`config.mk`:
```
export PLATFORM = asap7
export DESIGN_NAME = axi_lite_manager
export DESIGN_NICKNAME = d
export VERILOG_FILES = /design/src/rtl/axi_lite_manager.sv
export SDC_FILE = /design/constraint.sdc
export NUM_CORES = 1
export LEC_CHECK = 0
export BUFFER_PORTS_ARGS = -buffer_cell BUFx2_ASAP7_75t_R
export CORE_ASPECT_RATIO = 0.7
export CORE_MARGIN = 1
export CORE_UTILIZATION = 40
export CORNER = BC
export DETAILED_ROUTE_END_ITERATION = 6
export GPL_TIMING_DRIVEN = 0
export PLACE_DENSITY = 0.66
export SYNTH_ARGS = -nofsm -noshare
export SYNTH_HDL_FRONTEND = slang
export SYNTH_SLANG_ARGS = --single-unit
```
`constraint.sdc`:
```
# times in ps, capacitances in fF
create_clock -name ACLK -period 168 [get_ports ACLK]
set_input_delay 8.4 -clock ACLK [delete_from_list [all_inputs] [get_ports ACLK]]
set_output_delay 8.4 -clock ACLK [all_outputs]
set_load 5 [all_outputs]
```
`src/rtl/axi_lite_manager.sv`:
```
// axi_lite_manager
// Single-outstanding AXI4-Lite manager. A command accepted on the cmd port is
// turned into one AW/W/B or AR/R transaction, and exactly one response is then
// presented on the rsp port. Every output is driven from a flop, so no VALID
// ever depends combinationally on the matching READY.
module axi_lite_manager #(
    parameter int ADDR_W = 32,
    parameter int DATA_W = 32
) (
    input  logic                  ACLK,
    input  logic                  ARESET,
    // command port
    input  logic                  cmd_valid,
    output logic                  cmd_ready,
    input  logic                  cmd_write,
    input  logic [ADDR_W-1:0]     cmd_addr,
    input  logic [DATA_W-1:0]     cmd_wdata,
    input  logic [DATA_W/8-1:0]   cmd_wstrb,
    // response port
    output logic                  rsp_valid,
    input  logic                  rsp_ready,
    output logic                  rsp_write,
    output logic [DATA_W-1:0]     rsp_rdata,
    output logic [1:0]            rsp_resp,
    // write address channel
    output logic                  AWVALID,
    input  logic                  AWREADY,
    output logic [ADDR_W-1:0]     AWADDR,
    // write data channel
    output logic                  WVALID,
    input  logic                  WREADY,
    output logic [DATA_W-1:0]     WDATA,
    output logic [DATA_W/8-1:0]   WSTRB,
    // write response channel
    input  logic                  BVALID,
    output logic                  BREADY,
    input  logic [1:0]            BRESP,
    // read address channel
    output logic                  ARVALID,
    input  logic                  ARREADY,
    output logic [ADDR_W-1:0]     ARADDR,
    // read data channel
    input  logic                  RVALID,
    output logic                  RREADY,
    input  logic [DATA_W-1:0]     RDATA,
    input  logic [1:0]            RRESP
);

    localparam int STRB_W = DATA_W / 8;

    typedef enum logic [2:0] {
        ST_IDLE    = 3'd0,
        ST_WR_REQ  = 3'd1,
        ST_WR_RESP = 3'd2,
        ST_RD_REQ  = 3'd3,
        ST_RD_RESP = 3'd4,
        ST_RSP     = 3'd5
    } state_e;

    state_e              state_q,     state_d;
    logic                cmd_ready_q, cmd_ready_d;
    logic                awvalid_q,   awvalid_d;
    logic                wvalid_q,    wvalid_d;
    logic                aw_done_q,   aw_done_d;
    logic                w_done_q,    w_done_d;
    logic                bready_q,    bready_d;
    logic                arvalid_q,   arvalid_d;
    logic                rready_q,    rready_d;
    logic                rsp_valid_q, rsp_valid_d;
    logic [ADDR_W-1:0]   awaddr_q,    awaddr_d;
    logic [DATA_W-1:0]   wdata_q,     wdata_d;
    logic [STRB_W-1:0]   wstrb_q,     wstrb_d;
    logic [ADDR_W-1:0]   araddr_q,    araddr_d;
    logic                rsp_write_q, rsp_write_d;
    logic [DATA_W-1:0]   rsp_rdata_q, rsp_rdata_d;
    logic [1:0]          rsp_resp_q,  rsp_resp_d;

    // Handshake strobes; each one fires in the cycle before the edge that
    // completes the transfer.
    logic accept_s;
    logic aw_hs_s;
    logic w_hs_s;
    logic b_hs_s;
    logic ar_hs_s;
    logic r_hs_s;
    logic rsp_hs_s;

    assign accept_s = cmd_valid   & cmd_ready_q;
    assign aw_hs_s  = awvalid_q   & AWREADY;
    assign w_hs_s   = wvalid_q    & WREADY;
    assign b_hs_s   = bready_q    & BVALID;
    assign ar_hs_s  = arvalid_q   & ARREADY;
    assign r_hs_s   = rready_q    & RVALID;
    assign rsp_hs_s = rsp_valid_q & rsp_ready;

    // Next-state and next-output logic for the transaction sequencer.
    always_comb begin
        state_d     = state_q;
        awvalid_d   = awvalid_q;
        wvalid_d    = wvalid_q;
        aw_done_d   = aw_done_q;
        w_done_d    = w_done_q;
        arvalid_d   = arvalid_q;
        awaddr_d    = awaddr_q;
        wdata_d     = wdata_q;
        wstrb_d     = wstrb_q;
        araddr_d    = araddr_q;
        rsp_write_d = rsp_write_q;
        rsp_rdata_d = rsp_rdata_q;
        rsp_resp_d  = rsp_resp_q;

        case (state_q)
            ST_IDLE: begin
                if (accept_s) begin
                    rsp_write_d = cmd_write;
                    if (cmd_write) begin
                        awaddr_d  = cmd_addr;
                        wdata_d   = cmd_wdata;
                        wstrb_d   = cmd_wstrb;
                        awvalid_d = 1'b1;
                        wvalid_d  = 1'b1;
                        aw_done_d = 1'b0;
                        w_done_d  = 1'b0;
                        state_d   = ST_WR_REQ;
                    end else begin
                        araddr_d  = cmd_addr;
                        arvalid_d = 1'b1;
                        state_d   = ST_RD_REQ;
                    end
                end else begin
                    state_d = ST_IDLE;
                end
            end

            ST_WR_REQ: begin
                // AW and W retire independently, in either order.
                if (aw_hs_s) begin
                    awvalid_d = 1'b0;
                    aw_done_d = 1'b1;
                end else begin
                    awvalid_d = awvalid_q;
                end
                if (w_hs_s) begin
                    wvalid_d = 1'b0;
                    w_done_d = 1'b1;
                end else begin
                    wvalid_d = wvalid_q;
                end
                if ((aw_done_q | aw_hs_s) & (w_done_q | w_hs_s)) begin
                    state_d = ST_WR_RESP;
                end else begin
                    state_d = ST_WR_REQ;
                end
            end

            ST_WR_RESP: begin
                if (b_hs_s) begin
                    rsp_resp_d  = BRESP;
                    rsp_rdata_d = '0;
                    state_d     = ST_RSP;
                end else begin
                    state_d = ST_WR_RESP;
                end
            end

            ST_RD_REQ: begin
                if (ar_hs_s) begin
                    arvalid_d = 1'b0;
                    state_d   = ST_RD_RESP;
                end else begin
                    state_d = ST_RD_REQ;
                end
            end

            ST_RD_RESP: begin
                if (r_hs_s) begin
                    rsp_rdata_d = RDATA;
                    rsp_resp_d  = RRESP;
                    state_d     = ST_RSP;
                end else begin
                    state_d = ST_RD_RESP;
                end
            end

            ST_RSP: begin
                if (rsp_hs_s) begin
                    state_d = ST_IDLE;
                end else begin
                    state_d = ST_RSP;
                end
            end

            default: begin
                state_d   = ST_IDLE;
                awvalid_d = 1'b0;
                wvalid_d  = 1'b0;
                arvalid_d = 1'b0;
                aw_done_d = 1'b0;
                w_done_d  = 1'b0;
            end
        endcase

        // State-qualified strobes are registered from the next state so they
        // line up with the state they belong to.
        cmd_ready_d = (state_d == ST_IDLE);
        bready_d    = (state_d == ST_WR_RESP);
        rready_d    = (state_d == ST_RD_RESP);
        rsp_valid_d = (state_d == ST_RSP);
    end

    // State and output registers; reset abandons any transaction in flight.
    always_ff @(posedge ACLK) begin
        if (ARESET) begin
            state_q     <= ST_IDLE;
            cmd_ready_q <= 1'b0;
            awvalid_q   <= 1'b0;
            wvalid_q    <= 1'b0;
            aw_done_q   <= 1'b0;
            w_done_q    <= 1'b0;
            bready_q    <= 1'b0;
            arvalid_q   <= 1'b0;
            rready_q    <= 1'b0;
            rsp_valid_q <= 1'b0;
            awaddr_q    <= '0;
            wdata_q     <= '0;
            wstrb_q     <= '0;
            araddr_q    <= '0;
            rsp_write_q <= 1'b0;
            rsp_rdata_q <= '0;
            rsp_resp_q  <= 2'b00;
        end else begin
            state_q     <= state_d;
            cmd_ready_q <= cmd_ready_d;
            awvalid_q   <= awvalid_d;
            wvalid_q    <= wvalid_d;
            aw_done_q   <= aw_done_d;
            w_done_q    <= w_done_d;
            bready_q    <= bready_d;
            arvalid_q   <= arvalid_d;
            rready_q    <= rready_d;
            rsp_valid_q <= rsp_valid_d;
            awaddr_q    <= awaddr_d;
            wdata_q     <= wdata_d;
            wstrb_q     <= wstrb_d;
            araddr_q    <= araddr_d;
            rsp_write_q <= rsp_write_d;
            rsp_rdata_q <= rsp_rdata_d;
            rsp_resp_q  <= rsp_resp_d;
        end
    end

    assign cmd_ready = cmd_ready_q;
    assign rsp_valid = rsp_valid_q;
    assign rsp_write = rsp_write_q;
    assign rsp_rdata = rsp_rdata_q;
    assign rsp_resp  = rsp_resp_q;
    assign AWVALID   = awvalid_q;
    assign AWADDR    = awaddr_q;
    assign WVALID    = wvalid_q;
    assign WDATA     = wdata_q;
    assign WSTRB     = wstrb_q;
    assign BREADY    = bready_q;
    assign ARVALID   = arvalid_q;
    assign ARADDR    = araddr_q;
    assign RREADY    = rready_q;

endmodule

```
; ---- Word-level counts from Yosys, hierarchy flattened
; Index checks and enable logic that the tools add are counted.
[totals]
register_bits = 147
memories = 0
output_inout_bits = 142
inputBits = 114
ram_bits = 0
latch_bits = 0
word_cells = 88
rom_bits = 0
[classes]
eq_ne = 16
n_mux = 30
div_mod_pow = 0
n_reduce_logical = 12
order_cmp = 0
bitwise_logic = 13
add_sub_neg = 0
shifts = 0
multipliers = 0
[op_table]
columns = operator, n
row1 = $mux 32, 2
row2 = $pmux 32 s2, 1
row3 = $pmux 3 s6, 1
row4 = $ne 2x2->1 const B, 8
row5 = $pmux 1 s3, 5
row6 = $eq 3x3->1 const B, 4
row7 = $mux 1, 12
row8 = $mux 3, 4
row9 = $reduce_and 4->1, 3
row10 = $eq 3x2->1 const B, 3
row11 = $reduce_and 3->1, 3
row12 = $and 1x1->1, 8
row13 = $mux 2, 4
row14 = $reduce_or 4->1, 2
row15 = $logic_not 3->1, 2
row16 = $pmux 2 s2, 1
row17 = $eq 3x1->1 const B, 1
row18 = $not 1->1, 3
row19 = $or 1x1->1, 2
row20 = $reduce_and 2->1, 1
row21 = $reduce_bool 2->1, 1

; ---- Logic depth before layout (Yosys ltp)
; Gate-level depths: netlist of run 1.
[logic_depth]
word_depth = 6
mapped_depth = 8

; ---- Worst setup path after synthesis of run 1
; No wires, ideal clock.
[synth_path]
path_kind = register -> register
start = reg state_q[2]
end = reg rsp_rdata_q[10], in the netlist rsp_rdata[10]
arrival_time_ps = 178.1
t_required_ps = 152.9
period_less_slack_ps = 193.2
path_buffers = 3
stages_incl_launch_ff = 8
slack_ps = -25.2
cell_sequence = DFFHQNx1 BUFx2 INVx1 AND3x1 BUFx2 BUFx2 AND3x1 OA21x2
[synth_between]
elab_chain_len = 3
[synth_lines]
columns = element, line
row1 = from (decl), 60  ; state_e state_q, state_d;
row2 = from (signal assigned), 232  ; state_q <= state_d;
row3 = $eq 3x3->1 / $eq 3x2->1 (equally long branches), 112  ; case (state_q)
row4 = $ne 2x2->1 (no source line) / $reduce_bool 2->1 (equally long branches), n/a
row5 = $reduce_and 3->1 (no source line), n/a
row6 = to (signal assigned), 247  ; rsp_rdata_q <= rsp_rdata_d;
row7 = to (decl), 75  ; logic [DATA_W-1:0] rsp_rdata_q, rsp_rdata_d;
; Parallel ways exist; a longest one is shown, timed or not.
; A chain may end at the register's enable or synchronous reset.

; ---- Worst setup path after layout of run 1
[layout_path]
start = reg state_q[0]
end = reg awaddr_q[20], in the netlist AWADDR[20]
[layout_between]
elab_chain_len = 2
[layout_lines]
columns = element, line
row1 = $logic_not 3->1, 112
row2 = $reduce_and 3->1 (no source line), n/a
row3 = to (signal assigned), 242  ; awaddr_q <= awaddr_d;
row4 = to (decl), 70  ; logic [ADDR_W-1:0] awaddr_q, awaddr_d;
; No other way between the ends.

==> flow_metrics.py, run 1 <==
metrics = {
    "finish": {
        "nets": 1522,
        "final_cell_mix": "649 x BUFx2, 158 x INVx1, 145 x DFFHQNx1",
        "final_common_cell": "BUFx2",
        "drive_gt1_share_pct": 66.3,
        "final.fill_count": 1092,
        "num_antenna_cells": 0,
        "finish.utilization_pct": 68.5,
        "area_growth_syn_to_layout_pct": 67.7,
    },
    "synthesis": {
        "syn_area_per_cell_um2": 0.126,
        "syn-num-nets": 842,
        "synth_seq_area_share_pct": 46.8,
        "synth_cell_type_count": 27,
        "synth_area_um2": 91.6,
        "synthArstFlopShare_pct": 0,
        "yosys_warnings": 1,
        "syn_inst": 728,
        "synthFlopType": "DFFHQNx1",
        "ys_ff_latch": 147,
    },
    "pwr": {
        "power.leakage_nw": 112,
        "max-vdd-ir-drop_uv": 10400,
        "cellPowerDensity_nw_per_um2": 27500,
    },
    "floorplanning": {
        "fp.coreArea_um2": 224,
        "rows": 46,
        "initial_core_util_pct": 40.9,
        "die_w_um": 20.1,
        "dieArea_um2": 294,
        "io_pins": 256,
        "die_y_um": 14.7,
    },
    "cts": {
        "cts_inserted_buffers": 17,
        "cts.clk_slew.worst_paths_ps": 12,
        "clock_sinks": 147,
        "cts_tree": "built",
        "root_buffer": "BUFx4",
        "htreeDepth": 4,
        "clk_latency_ps": 63,
        "clockBufferDepth": 2,
    },
    "routing": {
        "wl_m4_um": 324,
        "wire_per_inst_um": 1.97,
        "wl_m3_mm": 1.35,
        "drt-total-wl_mm": 2.97,
        "wl_m2_mm": 1.14,
        "first_pass_iters": 3,
        "drc": 0,
        "drtIter0Drc": 149,
        "drtAntennaViolNets": 0,
        "via_count": 9600,
        "viasPerCell": 6.35,
    },
    "worst_setup_path": {
        "path_class": "reg -> reg",
        "worstPathArrival_ps": 252,
        "path_max_fanout": 10,
        "end_kind": "register",
        "worst_setup_path_start_kind": "register",
        "cp.required_ps": 222,
    },
    "run_status": {
        "violations": "setup timing",
        "status": "complete, but fails checks",
    },
    "global_route": {
        "grt_max_degree": 17,
        "grt_pass1_wl_mm": 4.18,
        "overflow": 0,
        "grt_pass1_vias": 8292,
        "groute.usage.overall_pct": 11.2,
    },
    "sta": {
        "setup_viol": 142,
        "post-route-period-util_pct": 117,
        "slew_viol_final": 0,
        "hold_ws_ps": 2.88,
        "skew_ps": 3.61,
        "hold_viol": 0,
        "rsz0062_at_grt": "yes",
        "tightestPinTransition_ps": 56.8,
        "setup-tns-final_ps": -3373,
        "min_period_ps": 197,
        "fmax_ghz": 5.07,
        "slew_headroom_pct": 82.2,
        "setup_slack_ps": -29.3,
    },
    "place": {
        "gp_congestion": 0.582,
        "dp.final_hpwl_mm": 1.86,
        "pre_cts_ws_ps": -38.5,
        "port_buffers": 254,
    },
    "job": {
        "cap_violations": 0,
    },
    "min_path": {
        "hp-class": "in -> reg",
    },
}
-- final cells by class --
cell class	instances	area [um^2]	area share, %
Timing Repair Buffer	660	49.9	32.5
Sequential cell	147	42.9	27.9
Multi-Input combinational cell	362	36.9	24.0
Buffer	61	7.26	4.73
Inverter	159	7.01	4.57
Clock buffer	26	6.21	4.05
Tap cell	92	2.68	1.75
Clock inverter	5	0.656	0.427
-- cells in the mapped netlist, drive strengths merged, types with 5 or more instances --
master / n / area, um^2
AND3: 67 / 5.86
AND4: 5 / 0.525
AO21: 73 / 6.39
AOI211: 6 / 1.05
BUF: 62 / 5.32
DFFHQN: 147 / 42.9
INV: 159 / 6.98
NAND2: 7 / 0.787
NOR2: 10 / 0.875
OA21: 33 / 3.37
OA211: 106 / 12.4
OR2: 33 / 2.89
OR3: 8 / 0.700
-- sequential cells by signal (all words and copies together) (netlist names), 2 cells and up --
signal and cells:
ARADDR 32, AWADDR 32, WDATA 32, rsp_rdata 32
WSTRB 4, state_q 3, rsp_resp 2
-- metal layers --
metal / up-vias / part of all wire, % / global-route usage, %
M2: 4933 / 38 / 26.2
M7: - / 0 / 0
M3: 713 / 46 / 20.1
M1: 3770 / - / -
M5: 0 / 5.3 / 4.09
M6: 0 / 0 / 0
M4: 184 / 11 / 4.92
-- final timing paths --
check | from | end | slack (ps) | depth (start not counted)
worst min-delay path | cmd_wdata[9] | WDATA[9] | 3 | 5
worst min register to register | rsp_resp[0] | rsp_resp[0] | 41 | 1
worst max register to register | state_q[0] | AWADDR[20] | -29 | 8
worst max-delay path | state_q[0] | AWADDR[20] | -29 | 8
-- cell families (layout without fill, tap and decap cells) --
group	count (synthesis)	count (layout)	share of synthesized area, %
compound gates	223	223	26.0
buf+inv	221	911	13.4
flops	147	147	46.8
simple gates	136	138	13.6
xor+xnor	1	1	0.175
-- power by group --
part           internal (W)  leakage, nW  switching (W)
sequential          0.00147         24.2      0.0000291
combinational      0.000584         81.0       0.000494
clock               0.00108         6.42       0.000569
total               0.00313          112        0.00109
-- critical path, cell delays in order (launching register included) --
cell and delay, ps:
DFFHQNx1 39, BUFx6f 18, AND3x4 22, AND3x1 20, BUFx6f 17, BUFx6f 13
BUFx3 18, AO21x1 17, OA211x2 20
-- metrics by stage --
stage / cell area, um^2 / std cells / total power [W]
global route: 154 / 1512 / 0.00431
floorplan: 92.3 / 728 / 0.00212
finish: 154 / 1512 / 0.00422
global placement: 113 / 1074 / 0.00233
detailed placement: 113 / 1074 / 0.00233
CTS: 141 / 1357 / 0.00413
-- timing repair --
action,CTS,global route
endpoints found under the setup margin,142,145
hold buffers,228,138
setup buffers,15,15
gates resized for setup,41,35
cloned,10,2
hold endpoints to repair,145,91
pin swaps,60,54
No activity file was read; power rests on OpenSTA's default activity.
==> run 2, diff against run 1 <==
--- a/config.mk
+++ b/config.mk
@@ -12,7 +12,7 @@
 export CORNER = BC
 export DETAILED_ROUTE_END_ITERATION = 6
 export GPL_TIMING_DRIVEN = 0
-export PLACE_DENSITY = 0.66
+export PLACE_DENSITY = 0.79
 export SYNTH_ARGS = -nofsm -noshare
 export SYNTH_HDL_FRONTEND = slang
 export SYNTH_SLANG_ARGS = --single-unit
==> run 2 against run 1 <==
The run still ends with setup timing unresolved; clock skew up 0.19 ps; first-iteration DRC count rose by 76%; largest power group unchanged; via count grew 3.3%; design area down 1.9%; cell count down 2.5%; clock power fell by 8%.
==> flow_metrics.py, run 2 (synthesized netlist as in run 1, its figures left out) <==
metrics = {
    "finish": {
        "finalNonFillerCells": 1474,
        "final_common_cell": "BUFx2",
        "final.fill_count": 925,
        "area_growth_syn_to_layout_pct": 64.5,
        "nets": 1484,
        "final_cell_mix": "616 x BUFx2, 156 x INVx1, 145 x DFFHQNx1",
        "drive_gt1_share_pct": 65.7,
        "num_antenna_cells": 0,
    },
    "sta": {
        "setup_viol": 144,
        "tightestPinTransition_ps": 57.5,
        "hold_viol": 0,
        "setup_slack_ps": -32.2,
        "post-route-period-util_pct": 119,
        "min_period_ps": 200,
        "skew_ps": 3.79,
        "fmax_ghz": 4.99,
        "rsz0062_at_grt": "yes",
        "slew_headroom_pct": 82.0,
        "slew_viol_final": 0,
    },
    "cts": {
        "cts_tree": "built",
        "cts_inserted_buffers": 17,
        "htreeDepth": 4,
        "clockBufferDepth": 2,
        "clk_latency_ps": 62,
        "cts.clk_slew.worst_paths_ps": 12,
        "root_buffer": "BUFx4",
        "clock_sinks": 147,
    },
    "pwr": {
        "power.internal_w": 0.00303,
        "power.leakage_nw": 109,
        "power_frac_comb_pct": 26.7,
        "p_clk_share_pct": 36.9,
        "cellPowerDensity_nw_per_um2": 27300,
        "power.share.sequential_pct": 36.5,
        "switchingPower_w": 0.00108,
        "finalPower_w": 0.00411,
        "max-vdd-ir-drop_uv": 10200,
        "p_sw_share_pct": 26.3,
    },
    "floorplanning": {
        "rows": 46,
        "initial_core_util_pct": 40.9,
        "fp.coreArea_um2": 224,
        "dieArea_um2": 294,
        "io_pins": 256,
        "die_w_um": 20.1,
        "die_y_um": 14.7,
    },
    "worst_setup_path": {
        "reg2reg_from": "state_q[0]",
        "worstPathArrival_ps": 254,
        "reg2reg_slack_ps": -32,
        "worst_setup_path_start_kind": "register",
        "end_kind": "register",
        "path_class": "reg -> reg",
        "ff2ff_path_depth": 8,
        "path_max_fanout": 6,
        "cp.required_ps": 221,
        "timing.rr.end": "rsp_rdata[11]",
    },
    "min_path": {
        "hold_start": "cmd_wdata[27]",
        "hold_path_end": "WDATA[27]",
        "hp-class": "in -> reg",
        "hold_path_depth": 5,
    },
    "global_route": {
        "overflow": 0,
        "grt_pass1_vias": 8593,
        "groute.usage.overall_pct": 11.8,
        "grt_max_degree": 17,
        "grt_pass1_wl_mm": 4.38,
    },
    "place": {
        "dp.final_hpwl_mm": 1.89,
        "pre_cts_ws_ps": -37.9,
        "gp_congestion": 0.589,
        "dp.cells": 1074,
        "port_buffers": 254,
    },
    "routing": {
        "wire_per_inst_um": 2.21,
        "via_count": 9921,
        "drt-total-wl_mm": 3.26,
        "viasPerCell": 6.73,
        "drtAntennaViolNets": 0,
        "first_pass_iters": 4,
        "drtIter0Drc": 262,
        "drc": 0,
    },
    "run_status": {
        "status": "complete, but fails checks",
        "violations": "setup timing",
    },
    "job": {
        "cap_violations": 0,
    },
}
[run 2: worst max-delay path, stage by stage, from the launching register on]
cell      delay, ps
DFFHQNx1         38
BUFx6f           17
INVx5             5
OR5x1            34
BUFx6f           16
NAND2x2          20
BUFx6f           19
AND3x1           21
OA21x2           17
[run 2: worst max path at each step]
stage	from	endpoint	slack, ps
floorplan	state_q[0]	rsp_rdata[22]	-24
global placement	state_q[0]	ARADDR[24]	-38
detailed placement	state_q[0]	WSTRB[2]	-38
CTS	state_q[0]	cmd_ready	-25
global route	state_q[2]	rsp_rdata[11]	-33
finish	state_q[0]	rsp_rdata[11]	-32
[run 2: stage by stage]
stage	hold WS [ps]	TNS, ps	cell area (um^2)	util [%]
after global routing	-0.450	-3827	151	67.3
final	2.16	-3398	151	67.3
after global placement	30.8	-4005	113	50.7
after detailed placement	30.9	-4080	113	50.7
after floorplan	19.5	-2378	92.3	-
after CTS	-29.2	-2938	141	62.9
[run 2: layout make-up]
cell class | instances | area [um^2] | area share [%]
inverter | 159 | 7.06 | 4.68
tap | 92 | 2.68 | 1.78
sequential | 147 | 42.9 | 28.5
buffer | 61 | 7.45 | 4.95
clock buffer | 28 | 5.85 | 3.88
timing repair buffer | 622 | 47.4 | 31.4
clock inverter | 3 | 0.219 | 0.145
multi-input combinational | 362 | 37.1 | 24.6
[run 2: power by group through the flow]
stage,sequential (W),combinational [W],clock (W)
after floorplan,0.00154,0.000583,0
after global placement,0.00154,0.000788,0
after detailed placement,0.00154,0.000794,0
after CTS,0.00150,0.000983,0.00152
after global routing,0.00150,0.00112,0.00156
final,0.00150,0.00110,0.00151
[run 2: metal layers]
layer / vias up / track usage, % / wire, um
M1: 3694 / - / -
M6: 0 / 0 / 0
M2: 5100 / 24.9 / 1080
M4: 226 / 4.31 / 377
M5: 2 / 4.58 / 188
M3: 899 / 23.7 / 1610
M7: - / 0 / 0
[run 2: repair_timing]
action | in CTS | in global routing
setup buffers | 19 | 4
setup endpoints to repair | 142 | 146
cloned | 10 | 7
gates resized for setup | 57 | 31
pin swaps | 78 | 60
hold buffers | 228 | 102
hold endpoints to repair | 145 | 81
==> run 3, diff against run 2 <==
--- a/config.mk
+++ b/config.mk
@@ -8,11 +8,13 @@
 export BUFFER_PORTS_ARGS = -buffer_cell BUFx2_ASAP7_75t_R
 export CORE_ASPECT_RATIO = 0.7
 export CORE_MARGIN = 1
-export CORE_UTILIZATION = 40
+export CORE_UTILIZATION = 35
 export CORNER = BC
 export DETAILED_ROUTE_END_ITERATION = 6
 export GPL_TIMING_DRIVEN = 0
-export PLACE_DENSITY = 0.79
+export MAX_ROUTING_LAYER = M5
+export PLACE_DENSITY = 0.73
 export SYNTH_ARGS = -nofsm -noshare
 export SYNTH_HDL_FRONTEND = slang
 export SYNTH_SLANG_ARGS = --single-unit
+export TNS_END_PERCENT = 50
==> run 3 against run 2 <==
Largest cell class unchanged; critical endpoint is now rsp_rdata[21]; sequential power barely moved; largest power group is now registers; the run still ends with setup timing unresolved; global-route usage up 1.5 points; hold slack better by 1.0 ps; critical path type unchanged.
==> flow_metrics.py, run 3 (synthesized netlist as in run 1, its figures left out) <==
metrics = {
    "run_status": {
        "status": "complete, but fails checks",
        "violations": "setup timing",
    },
    "floorplanning": {
        "rows": 49,
        "io_pins": 256,
        "die_y_um": 15.5,
        "die_w_um": 21.3,
        "dieArea_um2": 331,
        "fp.coreArea_um2": 255,
        "initial_core_util_pct": 35.9,
    },
    "worst_setup_path": {
        "worstPathArrival_ps": 258,
        "crit_chain": "BUFx3, NAND2x2, OR4x1, BUFx6f, NAND2x2, BUFx6f, AND3x1, OA21x2",
        "path_max_fanout": 7,
        "slowest_delay_ps": 47,
        "crit_slowest_cell": "DFFHQNx2",
        "end_kind": "register",
        "worst_setup_path_start_kind": "register",
        "cp.required_ps": 221,
        "path_class": "reg -> reg",
    },
    "routing": {
        "drtIter0Drc": 140,
        "viasPerCell": 6.47,
        "wire_per_inst_um": 2.09,
        "wl_m4_um": 335,
        "via_count": 9597,
        "drt-total-wl_mm": 3.10,
        "wl_m2_mm": 1.15,
        "drtAntennaViolNets": 0,
        "first_pass_iters": 4,
        "wl_m3_mm": 1.44,
        "drc": 0,
    },
    "cts": {
        "htreeDepth": 4,
        "cts_tree": "built",
        "cts_inserted_buffers": 17,
        "clock_sinks": 147,
        "root_buffer": "BUFx4",
        "clockBufferDepth": 2,
        "clk_latency_ps": 63,
        "cts.clk_slew.worst_paths_ps": 15,
    },
    "pwr": {
        "cellPowerDensity_nw_per_um2": 26100,
        "power.leakage_nw": 105,
        "max-vdd-ir-drop_uv": 9140,
    },
    "global_route": {
        "groute.usage.overall_pct": 13.3,
        "grt_pass1_wl_mm": 4.33,
        "grt_max_degree": 17,
        "grt_pass1_vias": 8431,
        "overflow": 0,
    },
    "sta": {
        "setup_viol": 145,
        "fmax_ghz": 4.86,
        "setup_slack_ps": -37.6,
        "rsz0062_at_grt": "yes",
        "hold_viol": 0,
        "post-route-period-util_pct": 122,
        "min_period_ps": 206,
        "tightestPinTransition_ps": 52.6,
        "slew_headroom_pct": 83.6,
        "slew_viol_final": 0,
        "setup-tns-final_ps": -3537,
        "skew_ps": 4.81,
    },
    "place": {
        "port_buffers": 254,
        "dp.final_hpwl_mm": 1.91,
        "place_area_um2": 113,
        "gp_congestion": 0.611,
    },
    "finish": {
        "final.fill_count": 1133,
        "num_antenna_cells": 0,
        "area_growth_syn_to_layout_pct": 62.0,
        "final_common_cell": "BUFx2",
        "final_cell_mix": "634 x BUFx2, 157 x INVx1, 146 x DFFHQNx1",
        "nets": 1490,
        "drive_gt1_share_pct": 65.5,
        "fin_area_um2": 148,
    },
    "job": {
        "cap_violations": 0,
    },
    "min_path": {
        "hp-class": "in -> reg",
    },
}
## run 3: cell count changes in the layout (fill, tap and decap cells not counted), moves of 3 or more
cell | previous run | this run
BUFx3 | 17 | 22
NOR2x1 | 7 | 10
BUFx12 | 2 | 5
BUFx12f | 10 | 3
BUFx2 | 616 | 634
BUFx24 | 3 | 0
BUFx6f | 39 | 28
INVx3 | 4 | 0
NOR2x2 | 3 | 0
## run 3: metal layers
| metal | vias to the layer above | share of wire, % | track usage, % |
|---|---|---|---|
| M4 | 196 | 11 | 4.09 |
| M6 | 0 | 0 | - |
| M3 | 778 | 46 | 18.3 |
| M1 | 3704 | - | - |
| M7 | - | 0 | - |
| M5 | 0 | 5.6 | 4.36 |
| M2 | 4919 | 37 | 23.6 |
## run 3: area by class of cell
cell class | instances | area [um^2] | area share [%]
flip-flops and latches | 147 | 42.9 | 28.9
clock buffers | 28 | 5.06 | 3.41
clock inverters | 1 | 0.102 | 0.0688
repair buffers | 627 | 46.7 | 31.5
well taps | 98 | 2.86 | 1.93
multi-input cells | 362 | 37.0 | 25.0
inverters | 159 | 7.01 | 4.73
plain buffers | 62 | 6.69 | 4.51
## run 3: critical path: cells and delay by family (launching register included)
family                 cells  cell delay, ps
DFF                        1              47
and+or+nand+nor            4              74
AOI/OAI and AO/OA          1              16
buffers and inverters      3              53
## run 3: path summary, 6_finish.rpt
check / endpoint / slack (ps) / from / depth (start not counted)
hold / removal: ARADDR[21] / 3 / cmd_addr[21] / 5
hold reg to reg: rsp_resp[1] / 40 / rsp_resp[1] / 1
setup / recovery: rsp_rdata[21] / -38 / state_q[2] / 8
setup reg to reg: rsp_rdata[21] / -38 / state_q[2] / 8
## run 3: what timing repair did
action | in CTS | in global routing
pin swaps | 38 | 23
hold buffers | 229 | 117
resized for setup | 61 | 11
setup buffers | 16 | 1
endpoints found under the setup margin | 143 | 147
cloned | 12 | 0
endpoints found under the hold margin | 146 | 92
## run 3: report_power, final
group | internal, W | switching, W | total, W | leakage (nW)
clock network | 0.000823 | 0.000511 | 0.00133 | 4.78
logic | 0.000553 | 0.000493 | 0.00105 | 76.0
registers | 0.00147 | 0.0000289 | 0.00150 | 24.2
total | 0.00285 | 0.00103 | 0.00388 | 105
## run 3: metrics by stage
step	utilization [%]	power [W]	instances	hold slack (ps)	worst slack, ps
floorplan	-	0.00211	728	19.5	-23.5
global placement	44.4	0.00232	1080	30.8	-37.5
detailed placement	44.4	0.00232	1080	31.0	-38.9
CTS	54.7	0.00381	1366	-30.2	-29.6
global route	58.2	0.00397	1484	-0.0256	-39.4
finish	58.2	0.00388	1484	3.19	-37.6
